<file path="src/rtl/pet_pkg.sv">
// Shared types for the pet stats engine: life-cycle states and the command byte map.
// Command bytes select which stat a care action lowers; 'r' revives a dead pet.
package pet_pkg;

    typedef enum logic [1:0] {
        PET_ALIVE = 2'd0,
        PET_SICK  = 2'd1,
        PET_DEAD  = 2'd2
    } pet_state_t;

    localparam logic [7:0] CMD_STAT0  = 8'h65;  // 'e'
    localparam logic [7:0] CMD_STAT1  = 8'h73;  // 's'
    localparam logic [7:0] CMD_STAT2  = 8'h68;  // 'h'
    localparam logic [7:0] CMD_STAT3  = 8'h77;  // 'w'
    localparam logic [7:0] CMD_STAT4  = 8'h7A;  // 'z'
    localparam logic [7:0] CMD_STAT5  = 8'h70;  // 'p'
    localparam logic [7:0] CMD_STAT6  = 8'h66;  // 'f'
    localparam logic [7:0] CMD_STAT7  = 8'h67;  // 'g'
    localparam logic [7:0] CMD_REVIVE = 8'h72;  // 'r'

    typedef struct packed {
        logic       valid;
        logic [2:0] idx;
    } cmd_map_t;

    function automatic cmd_map_t cmd_to_stat(input logic [7:0] b);
        cmd_map_t m;
        m.valid = 1'b1;
        m.idx   = 3'd0;
        case (b)
            CMD_STAT0: m.idx = 3'd0;
            CMD_STAT1: m.idx = 3'd1;
            CMD_STAT2: m.idx = 3'd2;
            CMD_STAT3: m.idx = 3'd3;
            CMD_STAT4: m.idx = 3'd4;
            CMD_STAT5: m.idx = 3'd5;
            CMD_STAT6: m.idx = 3'd6;
            CMD_STAT7: m.idx = 3'd7;
            default:   m.valid = 1'b0;
        endcase
        return m;
    endfunction

endpackage

</file>
<file path="src/rtl/pet_tick_gen.sv">
// Aging tick generator: tick is high during the last cycle of every TICK_CYCLES period,
// and second flips on that edge to drive the renderer's animation phase.
module pet_tick_gen #(
    parameter int TICK_CYCLES = 27000000
) (
    input  logic clk,
    input  logic reset_n,
    output logic tick,
    output logic second
);

    localparam int CW = (TICK_CYCLES > 1) ? $clog2(TICK_CYCLES) : 1;
    localparam logic [CW-1:0] LAST = CW'(TICK_CYCLES - 1);

    logic [CW-1:0] count;

    assign tick = (count == LAST);

    always_ff @(posedge clk or negedge reset_n) begin
        if (!reset_n) begin
            count  <= '0;
            second <= 1'b0;
        end else if (tick) begin
            count  <= '0;
            second <= ~second;
        end else begin
            count  <= count + 1'b1;
        end
    end

endmodule

</file>
<file path="src/rtl/pet_stats_engine.sv">
// Pet stats engine: NUM_STATS saturating stats aged by tick/random and lowered by UART commands,
// with an ALIVE/SICK/DEAD life cycle. Optional command lockout: PET_STATS_CMD_COOLDOWN_EN.
//   state     | meaning
//   PET_ALIVE | healthy, no stat at MAX
//   PET_SICK  | some stat at MAX; sick_cnt counts consecutive sick ticks
//   PET_DEAD  | stats frozen, only revive accepted
module pet_stats_engine
    import pet_pkg::*;
#(
    parameter int NUM_STATS      = 6,
    parameter int STAT_W         = 4,
    parameter int TICK_CYCLES    = 27000000,
    parameter int SICK_LIMIT     = 10,
    parameter int COOLDOWN_TICKS = 2
) (
    input  logic                        clk,
    input  logic                        reset_n,
    input  logic [7:0]                  cmd_data,
    input  logic                        cmd_valid,
    input  logic [7:0]                  random,
    output logic                        second,
    output logic [NUM_STATS*STAT_W-1:0] stats,
    output logic [NUM_STATS-1:0]        critical,
    output logic [1:0]                  pet_state,
    output logic                        cmd_ack
);

    localparam logic [STAT_W-1:0] STAT_MAX = '1;

    logic                        tick;
    pet_state_t                  state_q;
    logic [7:0]                  sick_cnt;
    logic [NUM_STATS*STAT_W-1:0] stats_d;
    logic [NUM_STATS-1:0]        crit_d;
    cmd_map_t                    cmd_map;
    logic                        cool_block;
    logic                        stat_cmd;
    logic                        revive;
    logic                        age;

    pet_tick_gen #(.TICK_CYCLES(TICK_CYCLES)) u_tick (
        .clk     (clk),
        .reset_n (reset_n),
        .tick    (tick),
        .second  (second)
    );

    assign cmd_map  = cmd_to_stat(cmd_data);
    assign revive   = cmd_valid && (cmd_data == CMD_REVIVE) && (state_q == PET_DEAD);
    assign stat_cmd = cmd_valid && cmd_map.valid && ({1'b0, cmd_map.idx} < 4'(NUM_STATS))
                      && (state_q != PET_DEAD) && !cool_block;
    assign age      = tick && (state_q != PET_DEAD) && ({1'b0, random[2:0]} < 4'(NUM_STATS));

    // Aging and a command on the same stat cancel, so MAX and 0 stay put in that case.
    for (genvar i = 0; i < NUM_STATS; i++) begin : g_stat
        logic              inc;
        logic              dec;
        logic [STAT_W-1:0] cur;
        assign cur = stats[i*STAT_W +: STAT_W];
        assign inc = age && (random[2:0] == 3'(i));
        assign dec = stat_cmd && (cmd_map.idx == 3'(i));
        assign stats_d[i*STAT_W +: STAT_W] =
            revive                                ? '0 :
            (inc && !dec && (cur != STAT_MAX))    ? cur + 1'b1 :
            (dec && !inc && (cur != '0))          ? cur - 1'b1 : cur;
        assign crit_d[i]   = (stats_d[i*STAT_W +: STAT_W] == STAT_MAX);
        assign critical[i] = (cur == STAT_MAX);
    end

`ifdef PET_STATS_CMD_COOLDOWN_EN
    logic [7:0] cool_cnt;
    logic       unused_bits;
    assign cool_block  = (cool_cnt != 8'd0);
    assign unused_bits = ^random[7:3];

    always_ff @(posedge clk or negedge reset_n) begin
        if (!reset_n) begin
            cool_cnt <= 8'd0;
        end else if (revive) begin
            cool_cnt <= 8'd0;
        end else if (stat_cmd) begin
            cool_cnt <= 8'(COOLDOWN_TICKS);
        end else if (tick && cool_block) begin
            cool_cnt <= cool_cnt - 8'd1;
        end
    end
`else
    logic unused_bits;
    assign cool_block  = 1'b0;
    assign unused_bits = ^{random[7:3], 32'(COOLDOWN_TICKS)};
`endif

    assign pet_state = state_q;

    // Life cycle is judged on the stats as they will be after this cycle's update.
    always_ff @(posedge clk or negedge reset_n) begin
        if (!reset_n) begin
            stats    <= '0;
            state_q  <= PET_ALIVE;
            sick_cnt <= 8'd0;
            cmd_ack  <= 1'b0;
        end else begin
            stats   <= stats_d;
            cmd_ack <= stat_cmd || revive;
            if (revive) begin
                state_q  <= PET_ALIVE;
                sick_cnt <= 8'd0;
            end else if (tick) begin
                case (state_q)
                    PET_ALIVE: begin
                        if (|crit_d) begin
                            state_q  <= PET_SICK;
                            sick_cnt <= 8'd1;
                        end
                    end
                    PET_SICK: begin
                        if (!(|crit_d)) begin
                            state_q  <= PET_ALIVE;
                            sick_cnt <= 8'd0;
                        end else begin
                            sick_cnt <= sick_cnt + 8'd1;
                            if ((sick_cnt + 8'd1) >= 8'(SICK_LIMIT)) begin
                                state_q <= PET_DEAD;
                            end
                        end
                    end
                    default: ;
                endcase
            end
        end
    end

endmodule

</file>
<file path="config.mk">
export PLATFORM = ihp-sg13g2
export DESIGN_NAME = pet_stats_engine
export DESIGN_NICKNAME = d
export VERILOG_FILES = /design/src/rtl/pet_pkg.sv /design/src/rtl/pet_tick_gen.sv /design/src/rtl/pet_stats_engine.sv
export SDC_FILE = /design/constraint.sdc
export NUM_CORES = 1
export LEC_CHECK = 0
export ABC_AREA = 1
export BUFFER_PORTS_ARGS = -buffer_cell sg13g2_buf_2
export CORE_ASPECT_RATIO = 0.6
export CORE_MARGIN = 24
export CORE_UTILIZATION = 60
export CTS_BUF_LIST = sg13g2_buf_4
export CTS_CLUSTER_DIAMETER = 100
export DETAILED_ROUTE_END_ITERATION = 7
export GPL_TIMING_DRIVEN = 0
export PLACE_DENSITY = 0.83
export SYNTH_ARGS = -nofsm -noshare
export SYNTH_HDL_FRONTEND = slang
export SYNTH_HIERARCHICAL = 1
export SYNTH_SLANG_ARGS = --single-unit
</file>
<file path="constraint.sdc">
create_clock -name clk -period 4.1 [get_ports clk]
set_clock_uncertainty 0.1 [all_clocks]
set_input_delay 0.41 -clock clk [delete_from_list [all_inputs] [get_ports clk]]
set_output_delay 0.41 -clock clk [all_outputs]
set_load 0.01 [all_outputs]
</file>
# Word-level counts from Yosys, hierarchy flattened
# Index checks and enable logic that the tools add are counted.
# Widths: inputs -> output; s select.
[totals] output_inout_bits=34 reg_bits=61 in_bits=19 elab_cells=170
[op_classes] n_mux=32 n_eq_ne=43 add_sub_neg=14 reduce_logical=71 order_cmp=3 bitwise_logic=1
[ops] cell="$eq 8x7->1 const B" n=9
[ops] cell="$mux 4" n=18
[ops] cell="$eq 4x4->1 const B" n=12
[ops] cell="$logic_and 1x1->1" n=43
[ops] cell="$mux 8" n=4
[ops] cell="$ne 4x4->1 const B" n=7
[ops] cell="$add 25x1->25 const B" n=1
[ops] cell="$eq 25x25->1 const B" n=1
[ops] cell="$mux 25" n=1
[ops] cell="$add 4x1->4 const B" n=6
[ops] cell="$reduce_bool 4->1" n=6
[ops] cell="$sub 4x1->4 const B" n=6
[ops] cell="$pmux 3 s7" n=1
[ops] cell="$pmux 8 s2" n=1
[ops] cell="$eq 3x2->1 const B" n=4
[ops] cell="$eq 3x3->1 const B" n=4
[ops] cell="$logic_not 1->1" n=12
[ops] cell="$mux 2" n=5
[ops] cell="$add 8x1->8 const B" n=1
[ops] cell="$ge 8x4->1 const B" n=1
[ops] cell="$reduce_or 8->1" n=1
[ops] cell="$eq 3x1->1 const B" n=2
[ops] cell="$logic_not 3->1" n=2
[ops] cell="$lt 3x3->1 const B" n=2
[ops] cell="14 further kinds" n=14

# Longest topological paths before layout
# Gate-level depths: netlist of the first run.
[depth] ltp_word=18 depth_mapped=29 mapped_depth_nobuf=28

# By module
# Netlist of the first run, hierarchy kept.
[modules_own_cells] module="pet_stats_engine" cells_each=424 area_each_um2=5033.1 instances=1 seq_area_each_um2=1714.6
[modules_own_cells] module="pet_tick_gen" cells_each=121 area_each_um2=2128.3 instances=1 seq_area_each_um2=1273.7

# Least setup slack after synthesis of the first run
# OpenSTA, ideal clock, no wires.
[synth_path] kind="reg-to-reg" start="reg u_tick.count[0]" end="reg sick_cnt[6]" t_required_ps=3879 setup_slack_ps=1451 n_path_buf=3 path_stages_with_launch=29 setup_time_ps=121 period_less_slack_ps=2649 t_arrival_ps=2429 cell_sequence="dfrbpq_1 nand2_2 nor3_2 nand2_1 nor2b_1 nand4_1 inv_1 buf_1 inv_1 a21oi_1 nand2_1 nor2_1 inv_1 nor3_1 inv_1 nor2_1 nand2_1 nor2_1 nor2_1 o21ai_1 nor2_1 nand2_1 nand3_1 nor3_2 nor2b_2 buf_8 buf_16 nor2_2 a21oi_2"
[synth_via] elab_chain_len=16 elab_cells_between_ends=71 cone_classes="eq/ne: 8; mux: 22; reduce/logical: 41"
[synth_lines] element="start: declaration" line="pet_tick_gen.sv:15" source="logic [CW-1:0] count;"
[synth_lines] element="start signal: assignment" line="pet_tick_gen.sv:27" source="count <= count + 1'b1;"
[synth_lines] element="$eq 25x25->1 (*)" line="pet_tick_gen.sv:17" source="assign tick = (count == LAST);"
[synth_lines] element="via tick" line="pet_stats_engine.sv:30" source="logic tick;"
[synth_lines] element="$logic_and 1x1->1 (2 in series)" line="pet_stats_engine.sv:52" source="assign age = tick && (state_q != PET_DEAD) && ({1'b0, random[2:0]} < 4'(NUM_STATS));"
[synth_lines] element="$logic_and 1x1->1" line="pet_stats_engine.sv:60" source="assign inc = age && (random[2:0] == 3'(i));"
[synth_lines] element="$logic_not 1->1" line="pet_stats_engine.sv:65" source="(dec && !inc && (cur != '0)) ? cur - 1'b1 : cur;"
[synth_lines] element="$logic_and 1x1->1 (2 in series)" line="pet_stats_engine.sv:65"
[synth_lines] element="$mux 4" line="pet_stats_engine.sv:65"
[synth_lines] element="$mux 4" line="pet_stats_engine.sv:64" source="(inc && !dec && (cur != STAT_MAX)) ? cur + 1'b1 :"
[synth_lines] element="$mux 4" line="pet_stats_engine.sv:63" source="revive ? '0 :"
[synth_lines] element="$eq 4x4->1" line="pet_stats_engine.sv:66" source="assign crit_d[i] = (stats_d[i*STAT_W +: STAT_W] == STAT_MAX);"
[synth_lines] element="$reduce_or 6->1" line="pet_stats_engine.sv:111, pet_stats_engine.sv:117"
[synth_lines] element="$mux 8" line="pet_stats_engine.sv:117" source="if (!(|crit_d)) begin"
[synth_lines] element="$pmux 8 s2" line="pet_stats_engine.sv:109" source="case (state_q)"
[synth_lines] element="$mux 8" line="pet_stats_engine.sv:108" source="end else if (tick) begin"
[synth_lines] element="$mux 8" line="pet_stats_engine.sv:105" source="if (revive) begin"
[synth_lines] element="end signal: assignment" line="pet_stats_engine.sv:121" source="sick_cnt <= sick_cnt + 8'd1;"
[synth_lines] element="end: declaration" line="pet_stats_engine.sv:32" source="logic [7:0] sick_cnt;"
# Mark *: on every way through the listed nets, which the timed path passes. The rest lies on a longest branch. The select of a mux whose other input is x is not followed.
# A chain may end at the register's enable or synchronous reset.

# Final worst setup path of the first run
[layout_path] start="reg u_tick.count[0]" end="reg sick_cnt[6]"
[layout_via] elab_chain_len=16 elab_cells_between_ends=71 cone_classes="eq/ne: 8; mux: 22; reduce/logical: 41"
[layout_lines] element="$eq 25x25->1 (*)" line="pet_tick_gen.sv:17"
[layout_lines] element="via tick" line="pet_stats_engine.sv:30"
[layout_lines] element="$logic_and 1x1->1 (*) (2 in series)" line="pet_stats_engine.sv:52"
[layout_lines] element="$logic_and 1x1->1 (*)" line="pet_stats_engine.sv:60"
[layout_lines] element="$logic_not 1->1" line="pet_stats_engine.sv:65"
[layout_lines] element="$logic_and 1x1->1 (2 in series)" line="pet_stats_engine.sv:65"
[layout_lines] element="$mux 4" line="pet_stats_engine.sv:65"
[layout_lines] element="$mux 4 (*)" line="pet_stats_engine.sv:64"
[layout_lines] element="$mux 4 (*)" line="pet_stats_engine.sv:63"
[layout_lines] element="via stats_d[20]" line="pet_stats_engine.sv:33" source="logic [NUM_STATS*STAT_W-1:0] stats_d;"
[layout_lines] element="$eq 4x4->1 (*)" line="pet_stats_engine.sv:66"
[layout_lines] element="$reduce_or 6->1 (*)" line="pet_stats_engine.sv:111, pet_stats_engine.sv:117"
[layout_lines] element="$mux 8" line="pet_stats_engine.sv:117"
[layout_lines] element="$pmux 8 s2" line="pet_stats_engine.sv:109"
[layout_lines] element="$mux 8" line="pet_stats_engine.sv:108"
[layout_lines] element="$mux 8" line="pet_stats_engine.sv:105"
# Marks and branches as above.

==> out/metrics.cfg, run 1 <==
[place]
place_hpwl_um = 11300
dpl.cell_count = 607
io_buffer_count = 47
place_ws_ps = 233
gp_congestion = 0.506
post_dp_cell_area_mm2 = 0.00770

[critical_path]
crit_path_top_delay_cell = nand3_1
crit_arrival_ps = 3690
critPathKind = flop to flop
cp-start-kind = flop
critPathCaptureType = flop
path_max_fanout = 8
critPathMostFrequentCell = nand3_1
worstPathRequired_ps = 4150
max_stage_delay_ps = 270

[synth]
ys_warn_count = 4
synth_ff_type = dfrbpq_1
ys_seq_area_frac = 0.417
synth_area_mm2 = 0.00716
ys_ff_latch = 61
syn_area_per_cell_um2 = 13.1
syn-instance-count = 545
synth.area.top_cells = dfrbpq_1 42%, nand2_1 11%, nor2_1 7.3%
ys_types = 27
syn_nets = 564
synth_top_area_frac = 0.417
yosys.area.top_type = dfrbpq_1

[floorplanning]
rows = 21
tap_cells = 0
ioPinCount = 53
fp.dieW_um = 189
core_area_mm2 = 0.0112
start_util = 0.641
die_h_um = 133
dieArea_mm2 = 0.0251

[worst_hold_path]
hold_class = flop to flop

[clock_network]
clk_latency_ps = 280
clockBufferDepth = 2
cts_max_level = 4
path_clk_slew_ps = 40
clock-sinks = 61
cts_made_buffers = 17
root_buffer = buf_4
hold_buffers = 0
cts_tree = done

[detailed_routing]
drt-initial-drc-count = 258
drcViolationCount = 0
drtAntennaViolNets = 0
avgRoutedWirePerCell_um = 22.4
vias = 3783
dr.pass1.iters = 4
wirelength_um = 14100
vias_per_cell = 6.00

[cells_and_area]
regArea_mm2 = 0.00299
nets = 648
utilization = 0.716
layout-drive-gt1-share = 0.181
multiInputGateArea_mm2 = 0.00367
area_delta_synth_final_pct = 11.6
antennaDiodeCount = 0
final.fill_count = 540
mostFrequentLayoutCell = nand2_1
final_area_mm2 = 0.00799
final_cells = 630
final_cell_mix = 113 x nand2_1, 75 x inv_1, 71 x nor2_1

[pwr]
total_power_mw = 1.12
peakVddDrop_mv = 1.67
p_seq_frac = 0.709
p_comb_frac = 0.032
p_per_area_mw_per_mm2 = 140
pwr-share-clk = 0.259
p_switching_mw = 0.164
leakage_nw = 240
p_int_mw = 0.956
switching_share = 0.146

[global_route]
grt_pass1_vias = 3790
grt_pass1_wl_um = 23200
grt_use_total = 0.0782
antenna_found_initial = 0
grt_overflow = 0
grt_start_max_net_pins = 17

[flow_run]
max_cap_viol_count = 0

[outcome]
violations = fanout limit
outcome = finished with violations

[sta]
period_share = 0.886
rsz0062_at_grt = no
hold_ws_ps = 184
fin_crit_ps = 3630
max_freq_mhz = 275
tightest_slew_ps = 391
setup_viol = 0
slew_violations = 0
relSlewSlack = 0.844
hold_violations = 0
tns_ps = 0
drv_fanout = 1
worst_slack_ps = 467

worst max-delay path, delay by kind of cell (launching register included):
kind                   cells  cell delay, ps
flip-flops                 1             210
buffers and inverters     10            1090
AO/OA/AOI/OAI              2             130
AND/OR/NAND/NOR           17            1950
state kept, by name (all words and copies together), names as in the netlist:
| signal | flops |
|---|---|
| u_tick/second | 1 |
| cmd_ack | 1 |
| sick_cnt | 8 |
| stats | 24 |
| u_tick/count | 25 |
| pet_state | 2 |
worst paths after layout:
kind,slack (ps),depth (start not counted),endpoint,startpoint
max,470,29,sick_cnt[6],u_tick/count[0]
min,180,1,u_tick/count[0],u_tick/count[0]
max reg2reg,470,29,sick_cnt[6],u_tick/count[0]
min reg2reg,180,1,u_tick/count[0],u_tick/count[0]
max in group asynchronous,3070,4,pet_state[0],reset_n
min in group asynchronous,460,2,u_tick/count[23],reset_n
synthesized netlist by cell type (4+ instances only):
master and n:
nor3_1 25, nand2b_1 4, nand2_1 113, and2_1 7, nand2_2 8, xnor2_1 12, nand3b_1 4, o21ai_1 8
nand4_1 7, a21oi_2 10, nand3_1 51, dfrbpq_1 61, a21oi_1 25, nor2_2 8, xor2_1 7, nor2_1 72
nor2b_1 24, nor4_1 4, inv_1 72, nor2b_2 4, nor3_2 9
cells by family after synthesis:
family | count (synthesis) | share of synthesized area
and+or+nand+nor | 343 | 0.410
DFF | 61 | 0.417
buffers and inverters | 79 | 0.0717
AOI/OAI and AO/OA | 43 | 0.0621
xor gates and xnor gates | 19 | 0.0385
power groups by stage:
stage / Sequential, mW / Combinational, mW / Clock [mW]
2_1_floorplan: 0.803 / 0.0125 / 0
3_3_place_gp: 0.803 / 0.0314 / 0
3_5_place_dp: 0.803 / 0.0351 / 0
4_1_cts: 0.793 / 0.0353 / 0.297
5_1_grt: 0.793 / 0.0394 / 0.320
6_report: 0.794 / 0.0355 / 0.290
area by class of cell:
cell class	instances	share of cell area
multi-input cells	405	0.459
flip-flops and latches	61	0.374
repair buffers	65	0.0704
inverters	74	0.0508
clock buffers	17	0.0309
plain buffers	5	0.0134
clock inverters	3	0.00204
routing by layer:
metal   vias to the layer above  track usage  wire (um)
Metal1                     1965            -          -
Metal2                     1688        0.189       7010
Metal3                      126        0.130       6570
Metal4                        4     0.000537        515
Metal5                        -            0          8
timing repair:
action | 4_1_cts | 5_1_grt
hold endpoints to repair | 0 | 0
setup buffers | 0 | 3
gates resized for setup | 0 | 4
endpoints found under the setup margin | 0 | 10
No activity file was read; power rests on OpenSTA's default activity.
==> inputs of run 2 (changes only) <==
--- a/config.mk
+++ b/config.mk
@@ -5,16 +5,14 @@
 export SDC_FILE = /design/constraint.sdc
 export NUM_CORES = 1
 export LEC_CHECK = 0
-export ABC_AREA = 1
-export BUFFER_PORTS_ARGS = -buffer_cell sg13g2_buf_2
 export CORE_ASPECT_RATIO = 0.6
 export CORE_MARGIN = 24
 export CORE_UTILIZATION = 60
 export CTS_BUF_LIST = sg13g2_buf_4
 export CTS_CLUSTER_DIAMETER = 100
 export DETAILED_ROUTE_END_ITERATION = 7
-export GPL_TIMING_DRIVEN = 0
-export PLACE_DENSITY = 0.83
+export DONT_BUFFER_PORTS = 1
+export PLACE_DENSITY = 0.78
 export SYNTH_ARGS = -nofsm -noshare
 export SYNTH_HDL_FRONTEND = slang
 export SYNTH_HIERARCHICAL = 1
==> run 2 against run 1 <==
Largest cell class unchanged. The flow still finishes with violations (fanout limit). Fmax rose by 8.1%. Critical endpoint is now sick_cnt[7]. Clock power rose by 4%. Area after synthesis rose by 16%. Synthesized cell count rose by 12%. Worst setup slack improved by 270 ps. Die area rose by 11%. Flip-flop and latch count did not move.
==> out/metrics.cfg, run 2 <==
[synth]
syn-instance-count = 608  ; was 545
synth_area_mm2 = 0.00833  ; was 0.00716 mm^2
syn_nets = 627  ; was 564
yosysMostFrequentCell = dfrbpq_1  ; was nand2_1
ys_warn_count = 4  ; unchanged
syn_area_per_cell_um2 = 13.7  ; was 13.1 um^2
ys_ff_latch = 61  ; unchanged
yosys.area.top_type = dfrbpq_1  ; unchanged
ys_seq_area_frac = 0.359  ; was 0.417
ys_types = 35  ; was 27
synth_ff_type = dfrbpq_1  ; unchanged
synth.area.top_cells = dfrbpq_1 36%, a21oi_1 4.8%, nor2_1 4.7%  ; was dfrbpq_1 42%, nand2_1 11%, nor2_1 7.3%
synthTopCellsByCount = 61 x dfrbpq_1, 54 x nor2_1, 44 x a21oi_1, 43 x nor3_1, 41 x nand2_1  ; was 113 x nand2_1, 72 x inv_1, 72 x nor2_1, 61 x dfrbpq_1, 51 x nand3_1
synth_top_area_frac = 0.359  ; was 0.417

[sta]
rsz0062_at_grt = no  ; unchanged
slew_violations = 0  ; unchanged
relSlewSlack = 0.787  ; was 0.844
tns_ps = 0  ; unchanged
setup_viol = 0  ; unchanged
drv_fanout = 1  ; unchanged
tightest_slew_ps = 535  ; was 391 ps
hold_violations = 0  ; unchanged
period_share = 0.819  ; was 0.886
max_freq_mhz = 298  ; was 275 MHz
fin_crit_ps = 3360  ; was 3630 ps

[global_route]
grt_pass1_wl_um = 27300  ; was 23200 um
grt_overflow = 0  ; unchanged
grt.busiest_layer = Metal2  ; unchanged
grtUsagemetal2 = 0.179  ; was 0.189
grt_use_total = 0.0825  ; was 0.0782
grt_pass1_vias = 4426  ; was 3790
antenna_found_initial = 0  ; unchanged
grt_start_max_net_pins = 62  ; was 17
globalRoutemetal3Util = 0.153  ; was 0.130
grtUsagemetal4 = 0  ; was 0.000537

[flow_run]
max_cap_viol_count = 0  ; unchanged

[pwr]
total_power_mw = 1.17  ; was 1.12 mW
leakage_nw = 329  ; was 240 nW
peakVddDrop_mv = 1.71  ; was 1.67 mV
p_per_area_mw_per_mm2 = 140  ; about the same

[detailed_routing]
vias = 4440  ; was 3783
drtAntennaViolNets = 0  ; unchanged
avgRoutedWirePerCell_um = 27.6  ; was 22.4 um
wirelength_um = 16800  ; was 14100 um
drt-initial-drc-count = 378  ; was 258
vias_per_cell = 7.28  ; was 6.00
dr.pass1.iters = 5  ; was 4
drcViolationCount = 0  ; unchanged

[place]
gp_congestion = 0.482  ; was 0.506
dpl.cell_count = 590  ; was 607
post_dp_cell_area_mm2 = 0.00809  ; was 0.00770 mm^2
place_hpwl_um = 12900  ; was 11300 um
io_buffer_count = 0  ; was 47

[clock_network]
clk_latency_ps = 290  ; was 280 ps
clock-sinks = 61  ; unchanged
hold_buffers = 0  ; unchanged
cts_tree = done  ; unchanged
root_buffer = buf_4  ; unchanged
cts_resized = 0  ; unchanged
cts_made_buffers = 17  ; unchanged
clockBufferDepth = 2  ; unchanged
cts_max_level = 4  ; unchanged
path_clk_slew_ps = 40  ; about the same
cts_setup_buffers = 0  ; unchanged

[critical_path]
critPathKind = flop to flop  ; unchanged
critPathCaptureType = flop  ; unchanged
cp-start-kind = flop  ; unchanged
crit_arrival_ps = 3430  ; was 3690 ps
worstPathRequired_ps = 4170  ; was 4150 ps
crit_buf_inv = 1  ; was 10
cp_top_family = simple AND/OR/NAND/NOR gates  ; unchanged
max_stage_delay_ps = 430  ; was 270 ps
crit_path_top_delay_cell = nand4_1  ; was nand3_1
path_max_fanout = 8  ; unchanged
reg2reg_slack_ps = 740  ; was 470 ps
worstPathCellList = nand4_1 > nor3_1 > and4_1 > nor2b_2 > nand3_1 > and4_1 > nor4_1 > nor4_1 > a22oi_1 > nand4_1 > buf_1 > mux2_1 > a21o_1

[cells_and_area]
mostFrequentLayoutCell = dfrbpq_1  ; was nand2_1
regArea_mm2 = 0.00299  ; unchanged
regMostFlops = u_tick/count  ; unchanged
utilization = 0.634  ; was 0.716
final_cells = 610  ; was 630
largestRegisters = u_tick/count x25, stats x24, sick_cnt x8  ; unchanged
final.fill_count = 711  ; was 540
nets = 628  ; was 648
final_area_mm2 = 0.00836  ; was 0.00799 mm^2
area_delta_synth_final_pct = 0.283  ; was 11.6%
multiInputGateArea_mm2 = 0.00464  ; was 0.00367 mm^2
final_cell_mix = 61 x dfrbpq_1, 54 x nor2_1, 44 x a21oi_1  ; was 113 x nand2_1, 75 x inv_1, 71 x nor2_1
antennaDiodeCount = 0  ; unchanged
largest_reg_flops = 25  ; unchanged
layout-drive-gt1-share = 0.0525  ; was 0.181

[floorplanning]
fp.dieW_um = 200  ; was 189 um
die_h_um = 139  ; was 133 um
ioPinCount = 53  ; unchanged
dieArea_mm2 = 0.0279  ; was 0.0251 mm^2
rows = 23  ; was 21
start_util = 0.632  ; was 0.641
tap_cells = 0  ; unchanged
core_area_mm2 = 0.0132  ; was 0.0112 mm^2

[outcome]
violations = fanout limit  ; unchanged
outcome = finished with violations  ; unchanged

[worst_hold_path]
hold_class = primary input to async pin  ; was flop to flop

[run 2: changes by cell type after synthesis, moves of 22 or more]
cell,previous run,this run
buf_1,2,35
inv_1,72,35
nand2_1,113,41
nand3_1,51,29
o21ai_1,8,31
[run 2: path summary, 6_finish.rpt]
path,end,start,cells past startpoint
min in group clk,u_tick/count[3],u_tick/count[3],1
max in group asynchronous,u_tick/count[4],reset_n,0
max,sick_cnt[7],u_tick/count[0],13
max reg2reg,sick_cnt[7],u_tick/count[0],13
min reg2reg,u_tick/count[3],u_tick/count[3],1
min,u_tick/count[19],reset_n,0
[run 2: metrics by stage]
step | worst slack [ps] | hold WS [ps]
3_5_place_dp | 759 | 182
2_1_floorplan | 1470 | 161
4_1_cts | 742 | 133
3_3_place_gp | 847 | 175
5_1_grt | 436 | 108
6_report | 741 | 128
[run 2: per-layer routing]
| layer | share of wire | vias to the layer above | wire length, um |
|---|---|---|---|
| Metal5 | 0.0024 | - | 40 |
| Metal4 | 0.024 | 4 | 401 |
| Metal3 | 0.51 | 115 | 8670 |
| Metal2 | 0.46 | 2120 | 7740 |
| Metal1 | - | 2201 | - |
[run 2: power breakdown]
part | internal, mW | switching [mW]
clock | 0.153 | 0.149
combinational | 0.0178 | 0.0302
sequential | 0.804 | 0.0144
total | 0.974 | 0.193
[run 2: logic make-up (layout without fill, tap and decap cells)]
kind of cell	after synthesis	count (layout)	synth area share
compound gates	123	123	0.157
xor+xnor	22	22	0.0383
flops	61	61	0.359
mux	6	6	0.0131
simple gates	306	306	0.349
buf+inv	90	92	0.0838
[run 2: area by class of cell]
type	instances	share of cell area
Clock buffer	17	0.0295
Clock inverter	3	0.00195
Inverter	35	0.0228
Multi-Input combinational cell	457	0.556
Sequential cell	61	0.358
Timing Repair Buffer	37	0.0321
